## config.mk

```make
export PLATFORM = ihp-sg13g2
export DESIGN_NAME = bus_rr_arbiter
export DESIGN_NICKNAME = d
export VERILOG_FILES = /design/src/rtl/bus_rr_arbiter.sv
export SDC_FILE = /design/constraint.sdc
export NUM_CORES = 1
export LEC_CHECK = 0
export BUFFER_PORTS_ARGS = -buffer_cell sg13g2_buf_4
export CAP_MARGIN = 20
export CELL_PAD_IN_SITES_DETAIL_PLACEMENT = 1
export CELL_PAD_IN_SITES_GLOBAL_PLACEMENT = 2
export CORE_UTILIZATION = 28
export CTS_CLUSTER_SIZE = 8
export DETAILED_ROUTE_END_ITERATION = 16
export PLACE_DENSITY_LB_ADDON = 0.15
export SYNTH_ARGS = -nofsm -noshare
export SYNTH_HDL_FRONTEND = slang
export SYNTH_SLANG_ARGS = --single-unit
```

## constraint.sdc

```tcl
create_clock -name clk -period 3.1 [get_ports clk]
set_input_delay 0.62 -clock clk [delete_from_list [all_inputs] [get_ports clk]]
set_output_delay 0.62 -clock clk [all_outputs]
set_load 0.02 [all_outputs]
```

## src/rtl/bus_rr_arbiter.sv

```systemverilog
// bus_rr_arbiter: round-robin arbiter funnelling NUM_REQ requesters onto one
// bus slave port. One transfer in flight at a time: IDLE -> BUSY -> DONE.
// Optional feature: define BUS_RR_ARBITER_TIMEOUT_EN to abort transfers whose
// slave has not answered within TIMEOUT busy cycles (m_err=1, rdata DEADBEEF).
module bus_rr_arbiter #(
  parameter int NUM_REQ = 4,
  parameter int TIMEOUT = 255
) (
  input  logic                    clk,
  input  logic                    rst,
  input  logic [NUM_REQ-1:0]      m_req,
  input  logic [NUM_REQ-1:0]      m_rw,
  input  logic [NUM_REQ*32-1:0]   m_addr,
  input  logic [NUM_REQ*32-1:0]   m_wdata,
  output logic [NUM_REQ-1:0]      m_gnt,
  output logic [31:0]             m_rdata,
  output logic                    m_err,
  output logic                    bus_req,
  output logic                    bus_rw,
  output logic [31:0]             bus_addr,
  output logic [31:0]             bus_wdata,
  input  logic                    bus_gnt,
  input  logic [31:0]             bus_rdata
);

  localparam int OW = (NUM_REQ > 1) ? $clog2(NUM_REQ) : 1;
  localparam logic [OW-1:0] LAST = OW'(NUM_REQ - 1);
  localparam logic [31:0]   ABORT_DATA = 32'hDEAD_BEEF;

  typedef enum logic [1:0] {IDLE, BUSY, DONE} state_t;

  state_t                    state, state_nxt;
  logic [OW-1:0]             owner, last_owner, winner;
  logic                      any_req;
  logic                      tmo;
  logic [NUM_REQ-1:0][31:0]  addr_a, wdata_a;

  // Per-requester views of the flat address/data buses.
  assign addr_a  = m_addr;
  assign wdata_a = m_wdata;
  assign any_req = |m_req;

  // Round-robin pick: first requester found scanning from last_owner+1, wrapping.
  always_comb begin
    logic [OW:0]   sum;
    logic [OW-1:0] cand;
    logic          found;
    winner = last_owner;
    found  = 1'b0;
    sum    = '0;
    cand   = '0;
    for (int k = 1; k <= NUM_REQ; k++) begin
      sum = {1'b0, last_owner} + (OW+1)'(k);
      if (sum >= (OW+1)'(NUM_REQ)) sum = sum - (OW+1)'(NUM_REQ);
      cand = sum[OW-1:0];
      if (!found && m_req[cand]) begin
        winner = cand;
        found  = 1'b1;
      end
    end
  end

`ifdef BUS_RR_ARBITER_TIMEOUT_EN
  localparam int CW = $clog2(TIMEOUT + 1);
  logic [CW-1:0] tcnt;

  // Busy-cycle counter: cleared when a transfer is launched, counts ungranted BUSY cycles.
  always_ff @(posedge clk or posedge rst) begin
    if (rst)                          tcnt <= '0;
    else if (state == IDLE && any_req) tcnt <= '0;
    else if (state == BUSY && !bus_gnt) tcnt <= tcnt + 1'b1;
  end

  // Abort on the last allowed busy cycle; a grant in that same cycle wins.
  assign tmo = (state == BUSY) && !bus_gnt && (tcnt == CW'(TIMEOUT - 1));
`else
  assign tmo = 1'b0;
`endif

  // State register.
  always_ff @(posedge clk or posedge rst) begin
    if (rst) state <= IDLE;
    else     state <= state_nxt;
  end

  // Next-state: launch on any request, finish on grant or abort, DONE lasts one cycle.
  always_comb begin
    state_nxt = state;
    case (state)
      IDLE:    if (any_req)       state_nxt = BUSY;
      BUSY:    if (bus_gnt || tmo) state_nxt = DONE;
      DONE:                       state_nxt = IDLE;
      default:                    state_nxt = IDLE;
    endcase
  end

  // Datapath: latch the winner's request, drive the bus, return the completion pulse.
  always_ff @(posedge clk or posedge rst) begin
    if (rst) begin
      owner      <= '0;
      last_owner <= LAST;
      bus_req    <= 1'b0;
      bus_rw     <= 1'b0;
      bus_addr   <= '0;
      bus_wdata  <= '0;
      m_gnt      <= '0;
      m_rdata    <= '0;
    end else begin
      m_gnt <= '0;
      case (state)
        IDLE: if (any_req) begin
          owner     <= winner;
          bus_req   <= 1'b1;
          bus_rw    <= m_rw[winner];
          bus_addr  <= addr_a[winner];
          bus_wdata <= wdata_a[winner];
        end
        BUSY: if (bus_gnt) begin
          m_rdata       <= bus_rdata;
          m_gnt[owner]  <= 1'b1;
          bus_req       <= 1'b0;
          last_owner    <= owner;
        end else if (tmo) begin
          m_rdata       <= ABORT_DATA;
          m_gnt[owner]  <= 1'b1;
          bus_req       <= 1'b0;
          last_owner    <= owner;
        end
        default: ;
      endcase
    end
  end

`ifdef BUS_RR_ARBITER_TIMEOUT_EN
  logic err_q;

  // Error flag is a pulse aligned with m_gnt, set only for aborted transfers.
  always_ff @(posedge clk or posedge rst) begin
    if (rst) err_q <= 1'b0;
    else     err_q <= tmo;
  end

  assign m_err = err_q;
`else
  assign m_err = 1'b0;
`endif

endmodule

```

==> flow_summary_export.csv <==
group,metric,value,unit
setup_path,path_common_cell,"buf_1",
logic_synthesis,synth.largest_area_cell,"dfrbpq_1",
placement,place.detailed.hpwl,36130,µm
setup_path,arrival,1.96,ns
layout,fill_cells,2805,
logic_synthesis,ys_top_cells_by_count,"and2_1 (131), a22oi_1 (130), dfrbpq_1 (108)",
timing,setup_viol,0,
layout,drive_above_1_share,38.79,%
layout,multiInputGateArea,4935,µm²
power,vdd_drop_max,8.285,mV
clocking,cts_root_buf,"buf_8",
setup_path,path_buf_inv,4,
clocking,cts_hold_buf,0,
status,violations,"fanout limit",
setup_path,required,3.27,ns
layout,diodes,0,
power,leakage,1512,nW
logic_synthesis,syn_nets,943,
setup_path,cp_top_family,"buffers and inverters",
global_route,grt_pass1_wl,60630,µm
global_route,grt_max_degree,17,
routing,route.detailed.drc,0,
routing,drt-metal2-wl,22130,µm
routing,wl_metal3,19550,µm
logic_synthesis,synthesis.instances,644,
timing,finalMaxSlewViolations,0,
global_route,grt_overflow,0,
global_route,track_usage,9.588,%
floorplanning,core_area,40870,µm²
timing,timing.setup.tns,0,ns
logic_synthesis,ys_ff_latch,108,
setup_path,cp_slowest_cell,"nor2b_2",
timing,slew-limit-headroom,83.60,%
floorplanning,rows,53,
setup_path,worst-path-max-fanout,8,
clocking,cts_tree,"built",
layout,regArea,5291,µm²
logic_synthesis,yosysSeqAreaShare,45.20,%
layout,final_nets,1408,
layout,area_delta_synth_final,51.38,%
timing,rsz0062_at_grt,"no",
clocking,post-cts-setup-buffers,0,
routing,routed_wl,42090,µm
timing,hold_viol_final,0,
power,power_density,425.0,nW/µm²
setup_path,rrSetupSlack,1.35,ns
power,total_power,7.534,mW
timing,finalCriticalPeriod,1.798,ns
clocking,path_clk_slew,0.03,ns
status,outcome,"complete, but fails checks",
timing,clock_skew,0.004668,ns
logic_synthesis,syn-mean-instance-area,18.18,µm²
timing,fmax,556.1,MHz
logic_synthesis,syn_area,11710,µm²
floorplanning,nWellTaps,0,
clocking,max-clock-path-buffers,2,
setup_path,start_kind,"input pin",
flow_run,maxCapViolCount,0,
routing,viasPerCell,5.914,
floorplanning,dieArea,57360,µm²
timing,drv_fanout,1,
floorplanning,die_h,239.5,µm
placement,gp_congestion,0.6124,
logic_synthesis,synth_ff_type,"dfrbpq_1",
logic_synthesis,synthTopCellsByArea,"dfrbpq_1 (45%), a22oi_1 (12%), and2_1 (10%)",
clocking,cts_buffers,17,
placement,placed_area,16960,µm²
clocking,cts_max_level,4,
placement,numPortBuffers,400,
routing,drtIter0Drc,315,
setup_path,max_stage_delay,0.27,ns
routing,dr.pass1.iters,4,
timing,finalCritPeriodShare,58.01,%
timing,worst_slew_pin_slew,0.4113,ns
global_route,antenna_found_initial,0,
floorplanning,io_pins,402,
routing,wl_metal4,413,µm
setup_path,worst-setup-path-type,"in -> reg",
clocking,clkSinkCount,108,
logic_synthesis,yosysUniqueCellTypes,28,
routing,ant_nets,0,
logic_synthesis,synth_top_area_share,45.20,%
logic_synthesis,yosys_warnings,1,
worst_hold_path,hold_path.class,"reg -> reg",
setup_path,critPathCaptureType,"flop",
clocking,clock_latency,0.30,ns
clocking,cts_resized,0,
routing,vias,6570,
routing,drt-wirelength-per-cell,37.88,µm
logic_synthesis,yosysMostFrequentCell,"and2_1",
setup_path,cp_cell_sequence,"buf_4 -> mux2_1 -> nand2_2 -> nor2b_2 -> buf_1 -> buf_1 -> buf_1 -> a22oi_1 -> a221oi_1",
floorplanning,initial_utilization,28.65,%
layout,final_area,17730,µm²
floorplanning,die_w,239.5,µm
global_route,grt_pass1_vias,7572,
[layer usage]
| layer | global-route usage [%] | vias to the layer above | share of wire [%] |
|---|---|---|---|
| Metal1 | - | 3424 | - |
| Metal2 | 23.15 | 3097 | 53 |
| Metal3 | 15.92 | 49 | 46 |
| Metal4 | 0 | 0 | 0.98 |
| Metal5 | 0 | - | 0 |
[power breakdown]
part	internal [mW]	total, mW	switching (mW)
registers	2.83	3.08	0.249
logic	1.51	3.25	1.73
clock network	0.777	1.20	0.426
total	5.13	7.53	2.41
[worst register-to-register path, stage by stage, from the launching register on]
cell,delay [ns]
dfrbpq_1,0.26
mux2_1,0.21
nand2_2,0.05
nor2b_2,0.27
buf_1,0.18
buf_1,0.19
buf_1,0.21
a22oi_1,0.09
a221oi_1,0.15
[registers in the layout (all words and copies together) (netlist names), 2 cells and up]
signal / count
bus_addr: 32
bus_wdata: 32
m_rdata: 32
m_gnt: 4
last_owner: 2
owner: 2
state: 2
[worst paths after layout]
check	cells past startpoint	to	start
worst max-delay path	9	bus_addr[7]$_DFFE_PP0P_	m_req[1]
worst min-delay path	1	m_gnt[2]$_DFF_PP0_	owner[0]$_DFFE_PP0P_
worst max register to register	8	bus_addr[7]$_DFFE_PP0P_	last_owner[1]$_DFFE_PP1P_
worst min register to register	1	m_gnt[2]$_DFF_PP0_	owner[0]$_DFFE_PP0P_
max in group asynchronous	5	m_rdata[6]$_DFFE_PP0P_	rst
min in group asynchronous	2	bus_wdata[4]$_DFFE_PP0P_	rst
[cell families after synthesis]
logic type	after synthesis	share of synthesized area (%)
buffers and inverters	79	12.62
other	1	0.06200
AOI/OAI and AO/OA	202	20.73
DFF	108	45.20
and+or+nand+nor	220	16.12
muxes	34	5.270
[cell usage in the layout, fill, tap and decap left out, drive strengths merged]
| cell | n |
|---|---|
| inv | 10 |
| a21oi | 2 |
| and2 | 131 |
| nand3b | 1 |
| buf | 536 |
| nand3 | 1 |
| a221oi | 66 |
| a21o | 1 |
| nand2b | 2 |
| nor3 | 5 |
| a22oi | 130 |
| o21ai | 3 |
| nor4 | 1 |
| or2 | 1 |
| nor2b | 3 |
| mux2 | 34 |
| dfrbpq | 108 |
| nand2 | 7 |
| tielo | 1 |
| nor2 | 68 |
[layout make-up]
type                            count  share of cell area, %
Timing Repair Buffer              519                  37.73
Tie cell                            1                0.04094
Sequential cell                   108                  29.85
Inverter                            6                 0.1945
Clock buffer                       17                  4.227
Multi-Input combinational cell    456                  27.84
Clock inverter                      4                 0.1228
[metrics by stage]
stage	util, %	std cells	setup slack, ns	hold WS, ns
floorplan	-	644	0.4169	0.2618
global placement	41.49	1090	1.011	0.2824
detailed placement	41.49	1090	0.9340	0.2821
CTS	43.37	1111	1.263	0.2867
global route	43.37	1111	1.169	0.2955
finish	43.37	1111	1.302	0.2887
No activity file was read; power rests on OpenSTA's default activity.
